Note: the PDK is modified. The flow below ran on IHP SG13G2 with a modified .lib file, in which the cells' delays, pin capacitances and power were randomly rescaled. The results are therefore not those of the original IHP SG13G2. The other PDK files (.lef, .gds, wire RC) are unchanged.

File: src/rtl/card_pkg.sv
// Shared constants and types for the card sprite renderer.
package card_pkg;

  localparam int unsigned SCREEN_W    = 256;
  localparam int unsigned SCREEN_H    = 240;
  localparam int unsigned CARD_W      = 16;
  localparam int unsigned CARD_H      = 32;
  localparam int unsigned CARD_ADDR_W = 9;
  localparam int unsigned COLOR_W     = 3;

  typedef logic [COLOR_W-1:0] color_t;

  typedef struct packed {
    logic [8:0] x;
    logic [8:0] y;
    logic       vis;
  } card_pos_t;

endpackage

File: src/rtl/card_pixel_renderer_if.sv
// Read port between the renderer and the card sprite memory.
interface card_pixel_renderer_if;
  import card_pkg::*;

  logic [CARD_ADDR_W-1:0] rAddr;
  logic                   RE;
  color_t                 ram_data;

  modport master (output rAddr, output RE, input ram_data);
  modport slave  (input rAddr, input RE, output ram_data);

endinterface

File: src/rtl/card_pos_shadow.sv
// Double-buffered card position: updates land in a shadow copy and move to the
// active copy only on frame_start so a frame is never drawn with mixed positions.
module card_pos_shadow
  import card_pkg::*;
(
  input  logic      clock,
  input  logic      reset,
  input  logic      pos_valid,
  input  logic      frame_start,
  input  card_pos_t pos_in,
  output card_pos_t act,
  output logic      pos_pending
);

  card_pos_t shadow_q;
  card_pos_t act_q;
  logic      pending_q;

  always_ff @(posedge clock) begin
    if (reset) begin
      shadow_q  <= '0;
      act_q     <= '0;
      pending_q <= 1'b0;
    end else begin
      if (pos_valid) begin
        shadow_q <= pos_in;
      end
      if (frame_start) begin
        // A strobe coinciding with frame start bypasses the shadow.
        if (pos_valid) begin
          act_q <= pos_in;
        end else if (pending_q) begin
          act_q <= shadow_q;
        end
        pending_q <= 1'b0;
      end else if (pos_valid) begin
        pending_q <= 1'b1;
      end
    end
  end

  assign act         = act_q;
  assign pos_pending = pending_q;

endmodule

File: src/rtl/card_pixel_renderer.sv
// Card sprite pixel pipeline: hit test and texel addressing, memory-latency
// alignment, transparency substitution. Two clocks from hcount to pix_color.
module card_pixel_renderer
  import card_pkg::*;
#(
  parameter int unsigned CARD_W     = 16,
  parameter int unsigned CARD_H     = 32,
  parameter int unsigned SCALE_LOG2 = 1,
  parameter color_t      TRANSP     = 3'b000
) (
  input  logic                  clock,
  input  logic                  reset,
  input  logic [8:0]            hcount,
  input  logic [8:0]            vcount,
  input  logic                  video_on,
  input  logic                  frame_start,
  input  logic [8:0]            pos_x_in,
  input  logic [8:0]            pos_y_in,
  input  logic                  vis_in,
  input  logic                  pos_valid,
  input  color_t                bg_color,
  card_pixel_renderer_if.master mem,
  output color_t                pix_color,
  output logic                  pix_valid,
  output logic                  pos_pending
);

  localparam int unsigned CardWLog2 = $clog2(CARD_W);
  localparam int unsigned CardHLog2 = $clog2(CARD_H);
  localparam logic signed [9:0] SpanX = 10'(CARD_W << SCALE_LOG2);
  localparam logic signed [9:0] SpanY = 10'(CARD_H << SCALE_LOG2);

  card_pos_t pos_req;
  card_pos_t act;

  assign pos_req = '{x: pos_x_in, y: pos_y_in, vis: vis_in};

  card_pos_shadow u_pos_shadow (
    .clock       (clock),
    .reset       (reset),
    .pos_valid   (pos_valid),
    .frame_start (frame_start),
    .pos_in      (pos_req),
    .act         (act),
    .pos_pending (pos_pending)
  );

  logic signed [9:0]      dx;
  logic signed [9:0]      dy;
  logic                   inbox;
  logic [CardWLog2-1:0]   tx;
  logic [CardHLog2-1:0]   ty;
  logic [CARD_ADDR_W-1:0] addr_c;

  always_comb begin
    dx    = $signed({1'b0, hcount}) - $signed({1'b0, act.x});
    dy    = $signed({1'b0, vcount}) - $signed({1'b0, act.y});
    inbox = act.vis & video_on & ~dx[9] & (dx < SpanX) & ~dy[9] & (dy < SpanY);
    // Inside the box dx/dy are non-negative, so the arithmetic shift is a slice.
    tx     = dx[SCALE_LOG2 +: CardWLog2];
    ty     = dy[SCALE_LOG2 +: CardHLog2];
    addr_c = {ty, tx};
  end

  logic [CARD_ADDR_W-1:0] raddr_q;
  logic                   re_q;
  logic                   vid_d1, vid_d2;
  logic                   inbox_d1, inbox_d2;
  color_t                 bg_d1, bg_d2;
  color_t                 pix_color_q;
  logic                   pix_valid_q;

  always_ff @(posedge clock) begin
    if (reset) begin
      raddr_q     <= '0;
      re_q        <= 1'b0;
      vid_d1      <= 1'b0;
      vid_d2      <= 1'b0;
      inbox_d1    <= 1'b0;
      inbox_d2    <= 1'b0;
      bg_d1       <= '0;
      bg_d2       <= '0;
      pix_color_q <= '0;
      pix_valid_q <= 1'b0;
    end else begin
      if (inbox) begin
        raddr_q <= addr_c;
      end
      re_q     <= inbox;
      vid_d1   <= video_on;
      inbox_d1 <= inbox;
      bg_d1    <= bg_color;

      vid_d2   <= vid_d1;
      inbox_d2 <= inbox_d1;
      bg_d2    <= bg_d1;

      pix_valid_q <= vid_d2;
      if (!vid_d2) begin
        pix_color_q <= '0;
      end else if (!inbox_d2 || (mem.ram_data == TRANSP)) begin
        pix_color_q <= bg_d2;
      end else begin
        pix_color_q <= mem.ram_data;
      end
    end
  end

  assign mem.rAddr = raddr_q;
  assign mem.RE    = re_q;
  assign pix_color = pix_color_q;
  assign pix_valid = pix_valid_q;

endmodule

File: src/flat_wrapper.sv
// flat-port wrapper written by rule: the top's interface ports become plain ports
module card_pixel_renderer_flat import card_pkg::*;
#(
  parameter int unsigned CARD_W     = 16,
  parameter int unsigned CARD_H     = 32,
  parameter int unsigned SCALE_LOG2 = 1,
  parameter color_t      TRANSP     = 3'b000
)
  (clock, reset, hcount, vcount, video_on, frame_start, pos_x_in, pos_y_in, vis_in, pos_valid, bg_color, pix_color, pix_valid, pos_pending, mem_rAddr, mem_RE, mem_ram_data);
  card_pixel_renderer_if mem_i ();
  input  logic clock;
  input  logic reset;
  input  logic [8:0] hcount;
  input  logic [8:0] vcount;
  input  logic video_on;
  input  logic frame_start;
  input  logic [8:0] pos_x_in;
  input  logic [8:0] pos_y_in;
  input  logic vis_in;
  input  logic pos_valid;
  input  color_t bg_color;
  output color_t pix_color;
  output logic pix_valid;
  output logic pos_pending;
  output wire logic [$bits(mem_i.rAddr)-1:0] mem_rAddr;
  output wire logic [$bits(mem_i.RE)-1:0] mem_RE;
  input wire logic [$bits(mem_i.ram_data)-1:0] mem_ram_data;
  assign mem_rAddr = mem_i.rAddr;
  assign mem_RE = mem_i.RE;
  assign mem_i.ram_data = mem_ram_data;
  card_pixel_renderer #(.CARD_W(CARD_W), .CARD_H(CARD_H), .SCALE_LOG2(SCALE_LOG2), .TRANSP(TRANSP)) u_core (.clock(clock), .reset(reset), .hcount(hcount), .vcount(vcount), .video_on(video_on), .frame_start(frame_start), .pos_x_in(pos_x_in), .pos_y_in(pos_y_in), .vis_in(vis_in), .pos_valid(pos_valid), .bg_color(bg_color), .mem(mem_i), .pix_color(pix_color), .pix_valid(pix_valid), .pos_pending(pos_pending));
endmodule
File: config.mk
export PLATFORM = ihp-sg13g2
export DESIGN_NAME = card_pixel_renderer_flat
export DESIGN_NICKNAME = d
export VERILOG_FILES = /design/src/rtl/card_pkg.sv /design/src/rtl/card_pixel_renderer_if.sv /design/src/rtl/card_pos_shadow.sv /design/src/rtl/card_pixel_renderer.sv /design/src/flat_wrapper.sv
export SDC_FILE = /design/constraint.sdc
export NUM_CORES = 1
export LEC_CHECK = 0
export ABC_AREA = 1
export BUFFER_PORTS_ARGS = -buffer_cell sg13g2_buf_4
export CAP_MARGIN = 10
export CORE_UTILIZATION = 60
export CTS_BUF_LIST = sg13g2_buf_16
export CTS_CLUSTER_DIAMETER = 150
export CTS_CLUSTER_SIZE = 4
export DETAILED_ROUTE_END_ITERATION = 10
export LIB_FILES = /design/modified/sg13g2_stdcell_typ_1p20V_25C.lib
export MAX_ROUTING_LAYER = Metal4
export PLACE_DENSITY_LB_ADDON = 0.25
export SYNTH_ARGS = -nofsm -noshare
export SYNTH_HDL_FRONTEND = slang
export SYNTH_SLANG_ARGS = --single-unit
File: constraint.sdc
create_clock -name clock -period 2.52 [get_ports clock]
set_input_delay 0.126 -clock clock [delete_from_list [all_inputs] [get_ports clock]]
set_output_delay 0.126 -clock clock [all_outputs]
set_load 0.01 [all_outputs]
File: ihp-sg13g2_excerpts/config.mk
# Some lines of ihp-sg13g2/config.mk
# A value set with ?= is a default, which the design's own settings replace.
export DONT_USE_CELLS += \
sg13g2_lgcp_1 \
sg13g2_sighold \
sg13g2_slgcp_1 \
sg13g2_dfrbp_2
export IO_PLACER_V ?= Metal2
export IO_PLACER_H ?= Metal3
export CORE_MARGIN ?= 17.5
export PLACE_DENSITY ?= 0.65
export MIN_ROUTING_LAYER    ?= Metal2
export MAX_ROUTING_LAYER    ?= Metal5
File: ihp-sg13g2_excerpts/tech.lef
# Some lines of ihp-sg13g2/lef/sg13g2_tech.lef
LAYER Metal1
  TYPE ROUTING ;
  DIRECTION HORIZONTAL ;
  PITCH 0.42 ;
  WIDTH 0.16 ;
END Metal1
LAYER Metal2
  TYPE ROUTING ;
  DIRECTION VERTICAL ;
  PITCH 0.48 ;
  WIDTH 0.20 ;
END Metal2
LAYER Metal3
  TYPE ROUTING ;
  DIRECTION HORIZONTAL ;
  PITCH 0.42 ;
  WIDTH 0.20 ;
END Metal3
LAYER Metal4
  TYPE ROUTING ;
  DIRECTION VERTICAL ;
  PITCH 0.48 ;
  WIDTH 0.20 ;
END Metal4
LAYER Metal5
  TYPE ROUTING ;
  DIRECTION HORIZONTAL ;
  PITCH 0.42 ;
  WIDTH 0.20 ;
END Metal5
# Some lines of ihp-sg13g2/lef/sg13g2_stdcell.lef
SITE CoreSite
  CLASS CORE ;
  SIZE 0.48 BY 3.78 ;
END CoreSite
File: ihp-sg13g2_excerpts/setRC.tcl
# Some lines of ihp-sg13g2/setRC.tcl
# kohm/um and pF/um, for estimates until the routed wires are extracted.
set_layer_rc -layer Metal2 -resistance 2.53519E-03 -capacitance 1.69121E-04
set_layer_rc -layer Metal3 -resistance 1.54329E-03 -capacitance 1.82832E-04
set_layer_rc -layer Metal4 -resistance 6.31424E-04 -capacitance 1.66454E-04
set_layer_rc -layer Metal5 -resistance 6.84051E-04 -capacitance 8.57431E-05
set_wire_rc -signal -resistance 2.07259E-03 -capacitance 1.73072E-04
set_wire_rc -clock -resistance 2.48603E-03 -capacitance 1.44812E-04
File: ihp-sg13g2_excerpts/modified/cells.lib
/* Modified .lib (not the original IHP SG13G2 values) */
/* Excerpt of the modified library that the flow read. Cells: for some kinds of gate, the type with
   the most total area after synthesis (run 1). Some cells of the worst setup path after synthesis
   (run 1) are included. Delay tables are given for some arcs of that path, cut to the rows and
   columns near its slews and loads. Further tables are examples, with their first few index points
   only. Other cells, attributes and tables are omitted. */
/* /design/modified/sg13g2_stdcell_typ_1p20V_25C.lib (modified) */
library (sg13g2_stdcell_typ_1p20V_25C) {
  delay_model : table_lookup;
  capacitive_load_unit (1,pf);
  leakage_power_unit : "1pW";
  time_unit : "1ns";
  voltage_unit : "1V";
  input_threshold_pct_fall : 50;
  input_threshold_pct_rise : 50;
  nom_voltage : 1.2;
  output_threshold_pct_fall : 50;
  output_threshold_pct_rise : 50;
  slew_lower_threshold_pct_fall : 20;
  slew_lower_threshold_pct_rise : 20;
  slew_upper_threshold_pct_fall : 80;
  slew_upper_threshold_pct_rise : 80;
  power_lut_template (POWER_7x7ds1) {
    variable_1 : input_transition_time;
    variable_2 : total_output_net_capacitance;
  }
  lu_table_template (TIMING_DELAY_7x7ds1) {
    variable_1 : input_net_transition;
    variable_2 : total_output_net_capacitance;
  }
  power_lut_template (passive_POWER_7x1ds1) {
    variable_1 : input_transition_time;
  }
  cell (sg13g2_a21oi_1) {
    area : 9.072;
    cell_leakage_power : 109.898;
    pin (Y) {
      direction : "output";
      function : "!((A1*A2)+B1)";
      max_capacitance : 0.3;
      timing () {
        related_pin : "A2";
        timing_sense : negative_unate;
        timing_type : combinational;
        cell_rise (TIMING_DELAY_7x7ds1) {
          index_1 ("0.0186, 0.0966, 0.174");
          index_2 ("0.001, 0.0234, 0.039");
          values ( \
            "0.0384618, 0.130516, 0.193759", \
            "0.0581871, 0.153746, 0.217087", \
            "0.0700952, 0.173233, 0.237184" \
          );
        }
      }
      internal_power () {
        related_pin : "B1";
        rise_power (POWER_7x7ds1) {
          index_1 ("0.0186, 0.0966, 0.174");
          index_2 ("0.001, 0.0234");
          values ( \
            "0.00160949, 0.00193062", \
            "0.00156683, 0.00175201", \
            "0.00167735, 0.00169707" \
          );
        }
      }
    }
    pin (A1) {
      direction : "input";
      capacitance : 0.00331531;
      rise_capacitance : 0.00328451;
      fall_capacitance : 0.00334611;
    }
    pin (A2) {
      direction : "input";
      capacitance : 0.00335444;
      rise_capacitance : 0.0034054;
      fall_capacitance : 0.00330348;
    }
    pin (B1) {
      direction : "input";
      capacitance : 0.00316612;
      rise_capacitance : 0.00324368;
      fall_capacitance : 0.00308857;
    }
  }
  cell (sg13g2_and2_1) {
    area : 9.072;
    cell_leakage_power : 107.336;
    pin (X) {
      direction : "output";
      function : "(A*B)";
      max_capacitance : 0.3;
      timing () {
        related_pin : "A";
        timing_sense : positive_unate;
        timing_type : combinational;
        cell_rise (TIMING_DELAY_7x7ds1) {
          index_1 ("0.0186, 0.0966");
          index_2 ("0.001, 0.0234");
          values ( \
            "0.052375, 0.106715", \
            "0.0778049, 0.132914" \
          );
        }
      }
    }
    pin (A) {
      direction : "input";
      capacitance : 0.0032799;
      rise_capacitance : 0.00328224;
      fall_capacitance : 0.00327755;
    }
    pin (B) {
      direction : "input";
      capacitance : 0.00327159;
      rise_capacitance : 0.00334045;
      fall_capacitance : 0.00320273;
    }
  }
  cell (sg13g2_buf_1) {
    area : 7.2576;
    cell_leakage_power : 119.142;
    pin (X) {
      direction : "output";
      function : "A";
      max_capacitance : 0.3;
    }
    pin (A) {
      direction : "input";
      capacitance : 0.00244446;
      rise_capacitance : 0.00247615;
      fall_capacitance : 0.00241277;
    }
  }
  cell (sg13g2_buf_4) {
    area : 14.5152;
    pin (X) {
      direction : "output";
      function : "A";
      max_capacitance : 1.2;
      timing () {
        related_pin : "A";
        timing_sense : positive_unate;
        timing_type : combinational;
        cell_rise (TIMING_DELAY_7x7ds1) {
          index_1 ("0.0186, 0.0966");
          index_2 ("0.001, 0.0936");
          values ( \
            "0.0453521, 0.0937421", \
            "0.0720397, 0.121187" \
          );
        }
      }
    }
    pin (A) {
      direction : "input";
      capacitance : 0.00399832;
      rise_capacitance : 0.00416794;
      fall_capacitance : 0.00382872;
    }
  }
  cell (sg13g2_dfrbpq_1) {
    area : 48.9888;
    cell_leakage_power : 265.468;
    pin (Q) {
      direction : "output";
      function : "IQ";
      max_capacitance : 0.3;
      timing () {
        related_pin : "CLK";
        timing_sense : non_unate;
        timing_type : rising_edge;
        cell_rise (TIMING_DELAY_7x7ds1) {
          index_1 ("0.0186, 0.0966");
          index_2 ("0.001, 0.0234");
          values ( \
            "0.168817, 0.23928", \
            "0.209394, 0.280478" \
          );
        }
      }
    }
    pin (CLK) {
      direction : "input";
      capacitance : 0.00265889;
      rise_capacitance : 0.00285058;
      fall_capacitance : 0.00243526;
      internal_power () {
        rise_power (passive_POWER_7x1ds1) {
          index_1 ("0.0186, 0.0966");
          values ( \
            "0.00718042, 0.00692933" \
          );
        }
      }
    }
    pin (D) {
      direction : "input";
      capacitance : 0.00136284;
      rise_capacitance : 0.00135315;
      fall_capacitance : 0.00137253;
    }
    pin (RESET_B) {
      direction : "input";
      capacitance : 0.00488319;
      rise_capacitance : 0.00489273;
      fall_capacitance : 0.00487524;
    }
    ff (IQ,IQN) {
      clear : "RESET_B'";
      clocked_on : "CLK";
      next_state : "D";
    }
  }
  cell (sg13g2_inv_1) {
    area : 5.4432;
    cell_leakage_power : 34.0217;
    pin (Y) {
      direction : "output";
      function : "!(A)";
      max_capacitance : 0.3;
    }
    pin (A) {
      direction : "input";
      capacitance : 0.0028101;
      rise_capacitance : 0.00286082;
      fall_capacitance : 0.0027594;
    }
  }
  cell (sg13g2_inv_2) {
    area : 7.2576;
    pin (Y) {
      direction : "output";
      function : "!(A)";
      max_capacitance : 0.6;
      timing () {
        related_pin : "A";
        timing_sense : negative_unate;
        timing_type : combinational;
        cell_fall (TIMING_DELAY_7x7ds1) {
          index_1 ("0.0186, 0.0966");
          index_2 ("0.001, 0.0468, 0.078");
          values ( \
            "0.0152265, 0.0630669, 0.0934173", \
            "0.0301119, 0.103179, 0.136435" \
          );
        }
      }
    }
    pin (A) {
      direction : "input";
      capacitance : 0.00556138;
      rise_capacitance : 0.00566087;
      fall_capacitance : 0.00546188;
    }
  }
  cell (sg13g2_nand2_1) {
    area : 7.2576;
    cell_leakage_power : 44.6851;
    pin (Y) {
      direction : "output";
      function : "!(A*B)";
      max_capacitance : 0.3;
      internal_power () {
        related_pin : "B";
        rise_power (POWER_7x7ds1) {
          index_1 ("0.0186, 0.0966");
          index_2 ("0.001, 0.0234");
          values ( \
            "0.00159206, 0.00171248", \
            "0.00146756, 0.00160138" \
          );
        }
      }
    }
    pin (A) {
      direction : "input";
      capacitance : 0.00386715;
      rise_capacitance : 0.00392304;
      fall_capacitance : 0.00381125;
    }
    pin (B) {
      direction : "input";
      capacitance : 0.00399068;
      rise_capacitance : 0.00414868;
      fall_capacitance : 0.00383267;
    }
  }
  cell (sg13g2_nand2_2) {
    area : 10.8864;
    pin (Y) {
      direction : "output";
      function : "!(A*B)";
      max_capacitance : 0.6;
      timing () {
        related_pin : "A";
        timing_sense : negative_unate;
        timing_type : combinational;
        cell_rise (TIMING_DELAY_7x7ds1) {
          index_1 ("0.0186, 0.0966");
          index_2 ("0.001, 0.0468");
          values ( \
            "0.0141069, 0.0598182", \
            "0.0268906, 0.0892529" \
          );
        }
      }
    }
    pin (A) {
      direction : "input";
      capacitance : 0.00749277;
      rise_capacitance : 0.00761685;
      fall_capacitance : 0.0073687;
    }
    pin (B) {
      direction : "input";
      capacitance : 0.00765559;
      rise_capacitance : 0.0079761;
      fall_capacitance : 0.00733509;
    }
  }
  cell (sg13g2_nor2_1) {
    area : 7.2576;
    cell_leakage_power : 55.5587;
    pin (Y) {
      direction : "output";
      function : "!(A+B)";
      max_capacitance : 0.3;
    }
    pin (A) {
      direction : "input";
      capacitance : 0.00322312;
      rise_capacitance : 0.00319291;
      fall_capacitance : 0.00325333;
    }
    pin (B) {
      direction : "input";
      capacitance : 0.0030942;
      rise_capacitance : 0.00317234;
      fall_capacitance : 0.00301606;
    }
  }
  cell (sg13g2_nor2_2) {
    area : 10.8864;
    pin (Y) {
      direction : "output";
      function : "!(A+B)";
      max_capacitance : 0.3;
      timing () {
        related_pin : "B";
        timing_sense : negative_unate;
        timing_type : combinational;
        cell_rise (TIMING_DELAY_7x7ds1) {
          index_1 ("0.0186, 0.0966");
          index_2 ("0.001, 0.0234");
          values ( \
            "0.0301291, 0.0963377", \
            "0.0500374, 0.129245" \
          );
        }
      }
    }
    pin (A) {
      direction : "input";
      capacitance : 0.00615152;
      rise_capacitance : 0.00610306;
      fall_capacitance : 0.00619998;
    }
    pin (B) {
      direction : "input";
      capacitance : 0.00594058;
      rise_capacitance : 0.00609619;
      fall_capacitance : 0.00578496;
    }
  }
  cell (sg13g2_o21ai_1) {
    area : 9.072;
    cell_leakage_power : 113.976;
    pin (Y) {
      direction : "output";
      function : "!((A1+A2)*B1)";
      max_capacitance : 0.3;
      timing () {
        related_pin : "A1";
        timing_sense : negative_unate;
        timing_type : combinational;
        cell_rise (TIMING_DELAY_7x7ds1) {
          index_1 ("0.0186, 0.0966");
          index_2 ("0.001, 0.0234, 0.039");
          values ( \
            "0.0574837, 0.192319, 0.284646", \
            "0.0819995, 0.220188, 0.312758" \
          );
        }
      }
    }
    pin (A1) {
      direction : "input";
      capacitance : 0.00306811;
      rise_capacitance : 0.0031524;
      fall_capacitance : 0.00298382;
    }
    pin (A2) {
      direction : "input";
      capacitance : 0.00303995;
      rise_capacitance : 0.00321006;
      fall_capacitance : 0.00286983;
    }
    pin (B1) {
      direction : "input";
      capacitance : 0.00292076;
      rise_capacitance : 0.00300265;
      fall_capacitance : 0.00283887;
    }
  }
  cell (sg13g2_or2_1) {
    area : 9.072;
    cell_leakage_power : 89.6181;
    pin (X) {
      direction : "output";
      function : "(A+B)";
      max_capacitance : 0.3;
      timing () {
        related_pin : "B";
        timing_sense : positive_unate;
        timing_type : combinational;
        cell_fall (TIMING_DELAY_7x7ds1) {
          index_1 ("0.0186, 0.0966");
          index_2 ("0.001, 0.0234");
          values ( \
            "0.0559106, 0.0980168", \
            "0.0766851, 0.119354" \
          );
        }
      }
    }
    pin (A) {
      direction : "input";
      capacitance : 0.00318469;
      rise_capacitance : 0.0031725;
      fall_capacitance : 0.00319687;
    }
    pin (B) {
      direction : "input";
      capacitance : 0.00296328;
      rise_capacitance : 0.00303016;
      fall_capacitance : 0.0028964;
    }
  }
  cell (sg13g2_tiehi) {
    area : 7.2576;
    cell_leakage_power : 36.5816;
    pin (L_HI) {
      direction : "output";
      function : "1";
    }
  }
  cell (sg13g2_xnor2_1) {
    area : 14.5152;
    cell_leakage_power : 179.186;
    pin (Y) {
      direction : "output";
      function : "!(A^B)";
      max_capacitance : 0.3;
      timing () {
        related_pin : "A";
        timing_sense : non_unate;
        timing_type : combinational;
        cell_rise (TIMING_DELAY_7x7ds1) {
          index_1 ("0.0186, 0.0966");
          index_2 ("0.001, 0.0234, 0.039");
          values ( \
            "0.0495005, 0.169638, 0.251476", \
            "0.0745634, 0.198911, 0.28108" \
          );
        }
      }
    }
    pin (A) {
      direction : "input";
      capacitance : 0.00612775;
      rise_capacitance : 0.00616393;
      fall_capacitance : 0.00609157;
    }
    pin (B) {
      direction : "input";
      capacitance : 0.00554626;
      rise_capacitance : 0.00556947;
      fall_capacitance : 0.00552304;
    }
  }
}
# results with the modified .lib
Use of the excerpt's cells after synthesis (run 1)
{"cell": "dfrbpq_1", "n": 62, "total_area_um2": 3037.3}
{"cell": "nand2_1", "n": 54, "total_area_um2": 391.9}
{"cell": "a21oi_1", "n": 40, "total_area_um2": 362.9}
{"cell": "inv_1", "n": 50, "total_area_um2": 272.2}
{"cell": "o21ai_1", "n": 29, "total_area_um2": 263.1}
{"cell": "nand2_2", "n": 23, "total_area_um2": 250.4}
{"cell": "xnor2_1", "n": 16, "total_area_um2": 232.2}
{"cell": "nor2_1", "n": 22, "total_area_um2": 159.7}
{"cell": "and2_1", "n": 16, "total_area_um2": 145.2}
{"cell": "buf_1", "n": 14, "total_area_um2": 101.6}
{"cell": "nor2_2", "n": 4, "total_area_um2": 43.5}
{"cell": "buf_4", "n": 2, "total_area_um2": 29.0}
{"cell": "inv_2", "n": 2, "total_area_um2": 14.5}
{"cell": "or2_1", "n": 1, "total_area_um2": 9.1}
{"cell": "tiehi", "n": 1, "total_area_um2": 7.3}
{"cell": "other types (9)", "n": 40, "total_area_um2": 422.8}
{"cell": "total", "n": 376, "total_area_um2": 5742.6}

Worst setup path after synthesis (run 1), arc by arc
OpenSTA, ideal clock, no wires.
{"block": "synth_path_start", "kind": "register -> register", "launch_clock_arrival_ns": 0.0000}
{"cell": "dfrbpq_1", "arc": "CLK->Q", "edges": "rise->rise", "input_slew_ns": 0.0000, "fanout": 3, "load_pF": 0.0182, "arc_delay_ns": 0.2132}
{"cell": "nand2_2", "arc": "B->Y", "edges": "rise->fall", "input_slew_ns": 0.0899, "fanout": 2, "load_pF": 0.0105, "arc_delay_ns": 0.0541}
{"cell": "a21oi_2", "arc": "A2->Y", "edges": "fall->rise", "input_slew_ns": 0.0344, "fanout": 2, "load_pF": 0.0112, "arc_delay_ns": 0.0609}
{"cell": "inv_2", "arc": "A->Y", "edges": "rise->fall", "input_slew_ns": 0.0523, "fanout": 1, "load_pF": 0.0038, "arc_delay_ns": 0.0253}
{"cell": "nand2_1", "arc": "A->Y", "edges": "fall->rise", "input_slew_ns": 0.0160, "fanout": 1, "load_pF": 0.0076, "arc_delay_ns": 0.0281}
{"cell": "nand2_2", "arc": "A->Y", "edges": "rise->fall", "input_slew_ns": 0.0371, "fanout": 2, "load_pF": 0.0129, "arc_delay_ns": 0.0415}
{"cell": "nand2_2", "arc": "A->Y", "edges": "fall->rise", "input_slew_ns": 0.0365, "fanout": 1, "load_pF": 0.0076, "arc_delay_ns": 0.0242}
{"cell": "nand2_2", "arc": "A->Y", "edges": "rise->fall", "input_slew_ns": 0.0292, "fanout": 2, "load_pF": 0.0129, "arc_delay_ns": 0.0396}
{"cell": "nand2_2", "arc": "A->Y", "edges": "fall->rise", "input_slew_ns": 0.0356, "fanout": 1, "load_pF": 0.0076, "arc_delay_ns": 0.0240}
{"cell": "nand2_2", "arc": "A->Y", "edges": "rise->fall", "input_slew_ns": 0.0292, "fanout": 2, "load_pF": 0.0103, "arc_delay_ns": 0.0356}
{"cell": "or2_1", "arc": "B->X", "edges": "fall->fall", "input_slew_ns": 0.0306, "fanout": 1, "load_pF": 0.0034, "arc_delay_ns": 0.0635}
{"cell": "a21oi_1", "arc": "A1->Y", "edges": "fall->rise", "input_slew_ns": 0.0192, "fanout": 1, "load_pF": 0.0042, "arc_delay_ns": 0.0460}
{"cell": "nand2_1", "arc": "B->Y", "edges": "rise->fall", "input_slew_ns": 0.0449, "fanout": 1, "load_pF": 0.0058, "arc_delay_ns": 0.0444}
{"cell": "nor2b_2", "arc": "A->Y", "edges": "fall->rise", "input_slew_ns": 0.0328, "fanout": 1, "load_pF": 0.0039, "arc_delay_ns": 0.0420}
{"cell": "nand3_1", "arc": "A->Y", "edges": "rise->fall", "input_slew_ns": 0.0358, "fanout": 1, "load_pF": 0.0058, "arc_delay_ns": 0.0546}
{"cell": "nor2_2", "arc": "B->Y", "edges": "fall->rise", "input_slew_ns": 0.0513, "fanout": 2, "load_pF": 0.0118, "arc_delay_ns": 0.0730}
{"cell": "buf_4", "arc": "A->X", "edges": "rise->rise", "input_slew_ns": 0.0688, "fanout": 10, "load_pF": 0.0391, "arc_delay_ns": 0.0826}
{"cell": "nand3_1", "arc": "A->Y", "edges": "rise->fall", "input_slew_ns": 0.0363, "fanout": 1, "load_pF": 0.0033, "arc_delay_ns": 0.0442}
{"cell": "a21oi_1", "arc": "A2->Y", "edges": "fall->rise", "input_slew_ns": 0.0380, "fanout": 1, "load_pF": 0.0014, "arc_delay_ns": 0.0448}
{"block": "synth_path_end", "arrival_time_ns": 1.0416, "required_ns": 2.3906, "slack_ns": 1.3490}

# results with the modified .lib
==> results of run 1 <==
[layer usage]
| metal | routed length (µm) | up-vias | track usage (%) |
|---|---|---|---|
| Metal1 | - | 1455 | - |
| Metal2 | 6337 | 1144 | 24.53 |
| Metal3 | 4165 | 57 | 12.21 |
| Metal4 | 317 | 0 | 0.4004 |
| Metal5 | 0 | - | - |
[Yosys cell counts (all sizes together)]
library cell / count
xor2: 5
nand3: 16
nand2: 77
o21ai: 29
xnor2: 16
nor2: 26
inv: 54
buf: 16
nand2b: 11
nand3b: 1
or2: 1
tiehi: 1
a21oi: 42
nor2b: 1
and2: 16
nor3: 2
dfrbpq: 62
[power by group through the flow]
stage	logic (mW)	clock network, mW	registers [mW]
6_report	0.234	1.29	0.916
3_3_place_gp	0.218	0	0.918
2_1_floorplan	0.150	0	0.916
3_5_place_dp	0.225	0	0.919
4_1_cts	0.231	1.31	0.916
5_1_grt	0.261	1.35	0.919
[worst reg2reg max path, stage delays in order, from the launching register on]
cell and delay [ns]:
dfrbpq_1 0.24, nand2_2 0.06, a21oi_2 0.07, inv_2 0.03, nand2_1 0.03, nand2_2 0.05
nand2_2 0.03, nand2_2 0.04, nand2_2 0.02, nand2_2 0.04, or2_1 0.07, a21oi_1 0.06
nand2_1 0.05, nor2b_2 0.05, nand3_1 0.06, nor2_2 0.12, buf_1 0.13, nand3_1 0.07
a21oi_1 0.07
[kinds of logic (layout without fill, tap and decap cells)]
family / Yosys count / after routing
buffers and inverters: 70 / 156
AO/OA/AOI/OAI: 71 / 71
AND/OR/NAND/NOR: 151 / 151
flip-flops: 62 / 62
other: 1 / 62
XOR/XNOR: 21 / 21
[cell type report]
| cell class | count | area share (%) |
|---|---|---|
| Clock buffer | 17 | 9.775 |
| Clock inverter | 2 | 0.1380 |
| Inverter | 54 | 3.910 |
| Multi-Input combinational cell | 243 | 28.63 |
| Sequential cell | 62 | 38.50 |
| Tie cell | 62 | 5.704 |
| Timing Repair Buffer | 83 | 13.34 |
[registers in the layout (all words and copies together), names as in the netlist]
name	flops
u_core.pix_color	3
u_core.mem.rAddr	9
u_core.bg_d1	3
u_core.u_pos_shadow.shadow_q	19
u_core.pix_valid	1
u_core.bg_d2	3
u_core.inbox_d2	1
u_core.mem.RE	1
u_core.u_pos_shadow.pos_pending	1
u_core.vid_d1	1
u_core.vid_d2	1
u_core.u_pos_shadow.act	19
[stage by stage]
stage          cells  hold slack, ns
2_1_floorplan    437          0.1867
3_3_place_gp     504          0.2372
3_5_place_dp     504          0.2484
4_1_cts          523          0.1051
5_1_grt          523         0.09549
6_report         523          0.1185
[cell usage in the layout (no fill, tap or decap), types with 2 or more instances in the layout]
cell type / instances
buf_4: 62
dfrbpq_1: 62
tiehi: 62
nand2_1: 54
inv_1: 52
a21oi_1: 40
o21ai_1: 29
nand2_2: 23
nor2_1: 22
buf_1: 21
buf_16: 17
and2_1: 16
xnor2_1: 16
nand3_1: 16
nand2b_1: 9
xor2_1: 5
nor2_2: 4
nor3_1: 2
nand2b_2: 2
inv_4: 2
a21oi_2: 2
inv_2: 2
[worst max-delay path by stage]
stage                                 from                  end  cells after the start
6_report       u_core.u_pos_shadow.act[11]  u_core.mem.rAddr[3]                     18
5_1_grt        u_core.u_pos_shadow.act[11]  u_core.mem.rAddr[3]                     18
4_1_cts        u_core.u_pos_shadow.act[11]  u_core.mem.rAddr[3]                     18
3_5_place_dp   u_core.u_pos_shadow.act[11]  u_core.mem.rAddr[3]                     18
3_3_place_gp   u_core.u_pos_shadow.act[11]  u_core.mem.rAddr[7]                     18
2_1_floorplan  u_core.u_pos_shadow.act[11]  u_core.mem.rAddr[0]                     18
==> impl_metrics.json, run 1 <==
{
  "status": "finished with violations",
  "violations": "fanout limit",
  "ys_types": 24,
  "syn_area_per_cell_um2": 15.27,
  "cts_resized": 0,
  "postLayoutSetupSlackWorst_ns": 1.098,
  "fin_crit_ns": 1.422,
  "cts_tree": "done",
  "fin_crit_sh_pct": 56.42,
  "synth_cells": 376,
  "seqCellArea_um2": 3037,
  "port_buffers": 62,
  "crit_family": "simple AND/OR/NAND/NOR gates",
  "cp.arrival_ns": 1.41,
  "root_buffer": "buf_16",
  "rsz0062_at_grt": "false",
  "r2r_setup_slack_ns": 1.10,
  "grt_pass1_wl_mm": 17.16,
  "hold_path.class": "in -> reg",
  "routed_via_density": 5.078,
  "multiInputGateArea_um2": 2259,
  "holdCritStartpoint": "frame_start",
  "ys_seq_area_share_pct": 52.89,
  "yosys.area.top_type": "dfrbpq_1",
  "relSlewSlack_pct": 87.15,
  "crit_top_cell": "nand2_2",
  "fillers": 307,
  "synthMuxAreaShare_pct": 0,
  "p_clk_share_pct": 52.9,
  "h-tree-depth": 4,
  "power.density_nw_per_um2": 309.6,
  "yosysWarningCount": 1,
  "crit_buf_inv": 2,
  "clock-sinks": 62,
  "r2r.worst_path.cells": 18,
  "post_route_cells_drive_above_1_share_pct": 21.99,
  "rows": 25,
  "dpl_worst_slack_ns": 1.114,
  "power.internal_mw": 1.928,
  "synth_area_um2": 5743,
  "antenna_left": 0,
  "taps": 0,
  "crit_chain": "nand2_2 -> a21oi_2 -> inv_2 -> nand2_1 -> nand2_2 -> nand2_2 -> nand2_2 -> nand2_2 -> nand2_2 -> or2_1 -> a21oi_1 -> nand2_1 -> nor2b_2 -> nand3_1 -> nor2_2 -> buf_1 -> nand3_1 -> a21oi_1",
  "grt_overflow": 0,
  "finish.utilization_pct": 85.67,
  "p_sw_uw": 514.3,
  "dpl_cell_area_um2": 7107,
  "io_pins": 63,
  "final-hold-violation-count": 0,
  "synth_top_area_share_pct": 52.89,
  "fp.dieH_um": 132.8,
  "worstSkewPairLatency_ns": 0.13,
  "cts_hold_buf": 0,
  "p_seq_share_pct": 37.5,
  "swShare_pct": 21.06,
  "ys_seq_elements": 62,
  "cts.clk_slew.worst_paths_ns": 0.01,
  "crit_required_ns": 2.51,
  "leakage_nw": 118.3,
  "fin_setup_tns_ns": 0,
  "fp.coreArea_um2": 9208,
  "postCtsSetupRepairBufs": 0,
  "drt_iter0_drc": 174,
  "reg2reg_from": "u_core.u_pos_shadow.act[11]",
  "final-setup-viol-count": 0,
  "clock_path_buffers": 2,
  "die_w_um": 132.8,
  "die-area_um2": 17640,
  "hpwl_mm": 7.908,
  "synthXorXnorAreaFrac_pct": 5.308,
  "fin_worst_skew_ns": 0.004560,
  "fmaxAchievable_ghz": 0.7033,
  "critical_path.max_fanout": 7,
  "nets": 571,
  "start_util_pct": 62.36,
  "yosys-top-cells-area": "dfrbpq_1 53%, nand2_1 6.8%, a21oi_1 6.3%, inv_1 4.7%, o21ai_1 4.6%",
  "critical-path-max-stage-delay_ns": 0.24,
  "hold_depth": 2,
  "peakVddDrop_uv": 2887,
  "max_cap_viol_count": 0,
  "power_mw": 2.442,
  "synth_comb_area_leader": "simple AND/OR/NAND/NOR gates",
  "grt_start_max_net_pins": 17,
  "synthSimpleGateAreaFrac_pct": 22.62,
  "numCtsBuffers": 17,
  "area_growth_pct": 37.38,
  "grt_pass1_vias": 2729,
  "min_to": "u_core.u_pos_shadow.pos_pending",
  "regToRegEndpoint": "u_core.mem.rAddr[3]",
  "comb_power_share_pct": 9.6,
  "grt_usage_pct": 12.36,
  "path_class": "reg -> reg",
  "antenna_found_initial": 0,
  "wl_mm": 10.82,
  "finalMaxSlewViolations": 0,
  "vias": 2656,
  "start_kind": "register",
  "antenna_cells": 0,
  "final_area_um2": 7889,
  "finalWeightedCongestion": 0.6181,
  "wl_per_cell_um": 20.69,
  "drc": 0,
  "firstDrtPassIters": 4,
  "drv_fanout": 1,
  "tightest_slew_ns": 0.3221,
  "crit_path_end_kind": "register",
  "cpMaxStageDelayCell": "dfrbpq_1",
  "synth-compound-area-share_pct": 11.41
}
Power figures use the tool's default switching activity.
==> run 2, diff against run 1 <==
--- a/config.mk
+++ b/config.mk
@@ -8,7 +8,7 @@
 export ABC_AREA = 1
 export BUFFER_PORTS_ARGS = -buffer_cell sg13g2_buf_4
 export CAP_MARGIN = 10
-export CORE_UTILIZATION = 60
+export CORE_UTILIZATION = 50
 export CTS_BUF_LIST = sg13g2_buf_16
 export CTS_CLUSTER_DIAMETER = 150
 export CTS_CLUSTER_SIZE = 4
==> constraint.sdc (replaced) <==
create_clock -name clock -period 1.3 [get_ports clock]
set_input_delay 0.065 -clock clock [delete_from_list [all_inputs] [get_ports clock]]
set_output_delay 0.065 -clock clock [all_outputs]
set_load 0.01 [all_outputs]
# results with the modified .lib
==> run 2 against run 1 <==
Effect of this change:
- the run still ends with fanout limit unresolved
- clock skew is 0.0023 ns higher
- first-iteration DRC count decreased by 13%
- final cell count increased by 5.2%
- count of clock-buffer cells in the layout unchanged
- power up 95%
- die area is 15% higher
- sequential power rose by 94%
- core utilization is 11 points lower
- setup slack lost 1.1 ns
- sequential share of layout area down 1.2 points
- maximum frequency up 12%
- largest power group unchanged
- non-clock buffer count grew 27
==> impl_metrics.json, run 2 (synthesis results as in run 1) <==
{
  "taps": 0,
  "finalWeightedCongestion": 0.6135,
  "grt_start_max_net_pins": 17,
  "tightest_slew_ns": 0.1600,
  "cts.clk_slew.worst_paths_ns": 0.01,
  "seqCellArea_um2": 3045,
  "grt_usage_pct": 10.20,
  "numCtsBuffers": 17,
  "postLayoutSetupSlackWorst_ns": 0.02670,
  "wl_metal2_mm": 5.817,
  "holdCritStartpoint": "frame_start",
  "drc": 0,
  "rsz0062_at_grt": "true",
  "area_growth_pct": 42.27,
  "antenna_cells": 0,
  "peakVddDrop_uv": 8841,
  "nets": 598,
  "final_area_um2": 8170,
  "route.metal3.wl_mm": 4.010,
  "min_to": "u_core.u_pos_shadow.pos_pending",
  "firstDrtPassIters": 4,
  "critical_path.max_fanout": 8,
  "leakage_nw": 171.1,
  "violations": "fanout limit",
  "crit_path_end_kind": "register",
  "hpwl_mm": 7.749,
  "die_w_um": 142.2,
  "fillers": 479,
  "fmaxAchievable_ghz": 0.7854,
  "dpl_cell_area_um2": 7149,
  "fin_worst_skew_ns": 0.006847,
  "hold_path.class": "in -> reg",
  "reg2reg_from": "u_core.u_pos_shadow.act[2]",
  "start_kind": "register",
  "fin_setup_tns_ns": 0,
  "path_class": "reg -> reg",
  "antenna_found_initial": 0,
  "clock_path_buffers": 2,
  "r2r.worst_path.cells": 21,
  "hold_depth": 2,
  "port_buffers": 62,
  "post_route_cells_drive_above_1_share_pct": 24.36,
  "clock-sinks": 62,
  "wl_per_cell_um": 18.19,
  "drv_fanout": 1,
  "worstSkewPairLatency_ns": 0.13,
  "cts_hold_buf": 0,
  "status": "finished with violations",
  "power_mw": 4.760,
  "root_buffer": "buf_16",
  "cp.arrival_ns": 1.26,
  "hold_ws_ns": 0.05146,
  "final-hold-violation-count": 0,
  "cts_tree": "done",
  "crit_required_ns": 1.29,
  "start_util_pct": 52.80,
  "fp.coreArea_um2": 10880,
  "layout_common_cells": "62 x buf_4, 62 x tiehi, 58 x dfrbpq_1",
  "io_pins": 63,
  "rows": 27,
  "grt_overflow": 0,
  "die-area_um2": 20210,
  "multiInputGateArea_um2": 2299,
  "final-setup-viol-count": 0,
  "r2r_setup_slack_ns": 0.03,
  "relSlewSlack_pct": 93.62,
  "grt_pass1_wl_mm": 16.39,
  "fin_crit_ns": 1.273,
  "max_cap_viol_count": 0,
  "fp.dieH_um": 142.2,
  "dpl_worst_slack_ns": -0.05876,
  "regToRegEndpoint": "u_core.mem.rAddr[6]",
  "drt_iter0_drc": 151,
  "wl_mm": 10.00,
  "vias": 2571,
  "h-tree-depth": 4,
  "grt_pass1_vias": 2761,
  "metal4_length_um": 176,
  "antenna_left": 0,
  "routed_via_density": 4.675,
  "fin_crit_sh_pct": 97.95,
  "finalMaxSlewViolations": 0,
  "power.density_nw_per_um2": 582.6
}
==> run 2: cell count changes in the layout (fill, tap and decap cells not counted) <==
| cell | delta |
|---|---|
| dfrbpq_1 | -4 |
| nand2_1 | -8 |
| buf_8 | +2 |
| a21oi_2 | +2 |
| buf_1 | +22 |
| nand2_2 | +8 |
| dfrbpq_2 | +4 |
| a21oi_1 | -2 |
| buf_2 | +3 |
==> run 2: timing repair <==
item,in CTS,in global routing
endpoints found under the setup margin,9,10
resized for setup,4,13
pin swaps,5,14
setup buffers,5,19
==> run 2: routing by layer <==
metal | track usage, % | vias up | share of wire [%]
Metal5 | - | - | 0
Metal4 | 0 | 0 | 1.8
Metal3 | 11.12 | 24 | 40
Metal2 | 19.20 | 1039 | 58
Metal1 | - | 1508 | -
==> run 2: final cells by class <==
class / instances / area share [%]
inverter: 54 / 3.775
clock buffer: 17 / 9.438
tie: 62 / 5.507
multi-input combinational: 243 / 28.14
clock inverter: 2 / 0.1332
sequential: 62 / 37.26
timing repair buffer: 110 / 15.75
==> run 2: power breakdown <==
group	total (mW)	switching (mW)	internal (mW)
logic	0.485	0.285	0.199
clock network	2.50	0.682	1.82
registers	1.78	0.0246	1.75
==> run 2: worst max-delay path, stage by stage, from the launching register on <==
cell and delay, ns:
dfrbpq_2 0.21, nand2_2 0.05, a21oi_2 0.06, inv_2 0.03, nand2_1 0.03, nand2_2 0.05
nand2_2 0.03, nand2_2 0.04, nand2_2 0.02, nand2_2 0.04, nand2_2 0.03, nand2_2 0.04
nand2_2 0.04, nand2_2 0.04, nand2_2 0.03, nand2_2 0.03, nand2_1 0.02, nand2_1 0.04
nor2_2 0.11, buf_8 0.07, nand3_1 0.06, a21oi_1 0.06
==> run 2: per-stage QoR <==
stage | std cells | util (%)
finish | 550 | 75.13
CTS | 532 | 73.37
global placement | 508 | 65.73
detailed placement | 508 | 65.73
global route | 550 | 75.13
floorplan | 437 | -
==> run 2: worst max-delay path by stage <==
stage | from | to | slack [ns] | cells after the start
floorplan | u_core.u_pos_shadow.act[11] | u_core.mem.rAddr[0] | 0.13 | 18
global placement | u_core.u_pos_shadow.act[11] | u_core.mem.rAddr[6] | 0.005 | 18
detailed placement | u_core.u_pos_shadow.act[11] | u_core.mem.rAddr[5] | -0.06 | 18
CTS | u_core.u_pos_shadow.act[11] | u_core.mem.rAddr[5] | 0.005 | 20
global route | u_core.u_pos_shadow.act[11] | u_core.mem.rAddr[2] | -0.07 | 20
finish | u_core.u_pos_shadow.act[2] | u_core.mem.rAddr[6] | 0.03 | 21
==> run 3, diff against run 2 <==
--- a/config.mk
+++ b/config.mk
@@ -5,10 +5,10 @@
 export SDC_FILE = /design/constraint.sdc
 export NUM_CORES = 1
 export LEC_CHECK = 0
-export ABC_AREA = 1
+export ABC_AREA = 0
 export BUFFER_PORTS_ARGS = -buffer_cell sg13g2_buf_4
 export CAP_MARGIN = 10
-export CORE_UTILIZATION = 50
+export CORE_UTILIZATION = 51
 export CTS_BUF_LIST = sg13g2_buf_16
 export CTS_CLUSTER_DIAMETER = 150
 export CTS_CLUSTER_SIZE = 4
@@ -18,4 +18,5 @@
 export PLACE_DENSITY_LB_ADDON = 0.25
 export SYNTH_ARGS = -nofsm -noshare
 export SYNTH_HDL_FRONTEND = slang
+export SYNTH_HIERARCHICAL = 1
 export SYNTH_SLANG_ARGS = --single-unit
# results with the modified .lib
==> run 3 against run 2 <==
Effect of this change:
- core utilization down 0.93 points
- clock power up 3%
- sequential share of layout area down 2.2 points
- register-to-register slack worse by 0.14 ns
- routed wire length up 13%
- the run ends with fanout limit, setup timing unresolved
- final cell count up 2.0%
- global-route usage up 0.38 points
- count of clock-buffer cells in the layout unchanged
- first-iteration DRC count up 56%
- design area up 6.1%
- highest routed layer unchanged
- critical path type unchanged
- non-clock buffer count down 1
==> impl_metrics.json, run 3 <==
{
  "wl_metal2_mm": 6.451,
  "hold_path.class": "in -> reg",
  "final-setup-viol-count": 10,
  "grt_start_max_net_pins": 17,
  "routed_via_density": 5.260,
  "relSlewSlack_pct": 86.93,
  "fin_worst_skew_ns": 0.009082,
  "fp.dieH_um": 145.8,
  "start_util_pct": 53.60,
  "crit_buf_inv": 6,
  "fin_crit_sh_pct": 108.7,
  "firstDrtPassIters": 4,
  "synth_top_area_share_pct": 48.49,
  "hold_ws_ns": 0.04713,
  "ys_seq_area_share_pct": 48.49,
  "yosys.area.top_type": "dfrbpq_1",
  "grt_pass1_vias": 3004,
  "max_cap_viol_count": 0,
  "root_buffer": "buf_16",
  "antenna_found_initial": 0,
  "postLayoutSetupSlackWorst_ns": -0.1131,
  "taps": 0,
  "synth_top_cells_by_count": "63 x nor2b_1, 62 x dfrbpq_1, 52 x nor2_1, 21 x nor3_2, 20 x nor3_1",
  "drt_iter0_drc": 235,
  "seqCellArea_um2": 3041,
  "fillers": 505,
  "numCtsBuffers": 17,
  "layout_common_cells": "62 x buf_4, 62 x nor2b_1, 62 x tiehi",
  "drv_fanout": 1,
  "die_w_um": 145.8,
  "crit_path_end_kind": "register",
  "grt_pass1_wl_mm": 18.32,
  "start_kind": "register",
  "yosys-top-cells-area": "dfrbpq_1 48%, nor2b_1 9.1%, nor2_1 6.0%, nor3_2 5.5%, mux2_1 5.2%",
  "clock-sinks": 62,
  "synth_area_um2": 6263,
  "fin_crit_ns": 1.413,
  "port_buffers": 62,
  "path_class": "reg -> reg",
  "wl_mm": 11.33,
  "multiInputGateArea_um2": 3014,
  "hpwl_mm": 8.804,
  "ys.flop_type": "dfrbpq_1",
  "cts.clk_slew.worst_paths_ns": 0.01,
  "antenna_left": 0,
  "fp.coreArea_um2": 11680,
  "vias": 2951,
  "violations": "fanout limit, setup timing",
  "rsz0062_at_grt": "true",
  "route.metal3.wl_mm": 4.496,
  "fmaxAchievable_ghz": 0.7077,
  "grt_overflow": 0,
  "metal4_length_um": 380,
  "grt_usage_pct": 10.58,
  "ys_types": 31,
  "area_growth_pct": 38.41,
  "drc": 0,
  "status": "finished with violations",
  "crit_chain": "inv_2 -> a221oi_1 -> buf_2 -> nor4_2 -> buf_2 -> buf_1 -> buf_1 -> nor3_1 -> mux2_1 -> o21ai_1 -> a221oi_1 -> buf_2 -> mux2_1",
  "fin_setup_tns_ns": -1.029,
  "crit_required_ns": 1.30,
  "critical_path.max_fanout": 5,
  "die-area_um2": 21260,
  "finalMaxSlewViolations": 0,
  "cpMaxStageDelayCell": "dfrbpq_2",
  "leakage_nw": 185.7,
  "h-tree-depth": 4,
  "synth_most_common_cell": "nor2b_1",
  "synth_cells": 377,
  "yosysWarningCount": 5,
  "cts_tree": "done",
  "worstSkewPairLatency_ns": 0.13,
  "crit_top_cell": "buf_2",
  "rows": 28,
  "peakVddDrop_uv": 5909,
  "ys_seq_elements": 62,
  "critical-path-max-stage-delay_ns": 0.22,
  "clock_path_buffers": 2,
  "cp.arrival_ns": 1.41,
  "crit_family": "buffers and inverters",
  "post_route_cells_drive_above_1_share_pct": 21.21,
  "nets": 596,
  "antenna_cells": 0,
  "io_pins": 63,
  "finalWeightedCongestion": 0.5898,
  "power.density_nw_per_um2": 558.0,
  "tightest_slew_ns": 0.3278,
  "dpl_worst_slack_ns": -0.1447,
  "wl_per_cell_um": 20.19,
  "final-hold-violation-count": 0,
  "syn_area_per_cell_um2": 16.61
}
-- run 3: cell types whose count changed in the layout (fill, tap and decap cells not counted), sizes merged, moves of 26 or more --
| cell | delta |
|---|---|
| nor2b | +65 |
| nand2 | -64 |
| nor3 | +39 |
| a21oi | -33 |
| inv | -30 |
| nor2 | +26 |
-- run 3: worst register-to-register path, delay by kind of cell (launching register included) --
| kind | cells | stage delay, ns |
|---|---|---|
| AOI/OAI and AO/OA | 3 | 0.29 |
| and+or+nand+nor | 2 | 0.16 |
| buffers and inverters | 6 | 0.35 |
| muxes | 2 | 0.24 |
| DFF | 1 | 0.22 |
-- run 3: where the power goes --
| part | switching [mW] | internal [mW] |
|---|---|---|
| sequential | 0.0302 | 1.75 |
| clock | 0.738 | 1.84 |
| combinational | 0.258 | 0.217 |
-- run 3: timing repair --
item / in CTS / in global routing
pin swaps: 5 / 7
resized for setup: 0 / 3
endpoints found under the hold margin: 0 / 0
hold buffers: 0 / 0
endpoints found under the setup margin: 10 / 10
setup buffers: 3 / 4
-- run 3: routing by layer --
layer / track usage [%] / up-vias / share of wire [%]
Metal1: - / 1596 / -
Metal4: 0 / 0 / 3.4
Metal5: - / - / 0
Metal3: 10.61 / 66 / 40
Metal2: 21.10 / 1289 / 57
-- run 3: metrics by stage --
| step | utilization (%) | instances | instance area [µm²] | total power, mW |
|---|---|---|---|---|
| after detailed placement | 66.40 | 523 | 7758 | 2.245 |
| after floorplan | - | 437 | 6748 | 2.083 |
| after global routing | 74.19 | 561 | 8669 | 5.027 |
| after global placement | 66.40 | 523 | 7758 | 2.223 |
| after CTS | 73.91 | 558 | 8637 | 4.873 |
| final | 74.19 | 561 | 8669 | 4.837 |
-- run 3: path summary, 6_finish.rpt --
check,from,to,slack (ns),depth (start not counted)
worst min-delay path,frame_start,u_core/u_pos_shadow/pos_pending,0.05,2
worst max-delay path,u_core/u_pos_shadow/act[12],u_core/mem.rAddr[6],-0.11,13
worst min register to register,u_core/bg_d1[2],u_core/bg_d2[2],0.27,1
worst max register to register,u_core/u_pos_shadow/act[12],u_core/mem.rAddr[6],-0.11,13
-- run 3: kinds of logic (layout without fill, tap and decap cells) --
logic type	count (synthesis)	in the layout	share of synthesized area (%)
compound gates	30	30	4.893
xor+xnor	15	15	3.476
buf+inv	28	152	3.998
flops	62	62	48.49
mux	18	18	5.214
other cells	2	62	0.2318
simple gates	222	222	33.69
-- run 3: area by class of cell --
class	instances	share of cell area, %
Inverter	11	0.7116
Multi-Input combinational cell	285	34.76
Tie cell	62	5.190
Clock buffer	17	8.895
Sequential cell	62	35.08
Timing Repair Buffer	109	14.42
Clock inverter	15	0.9418
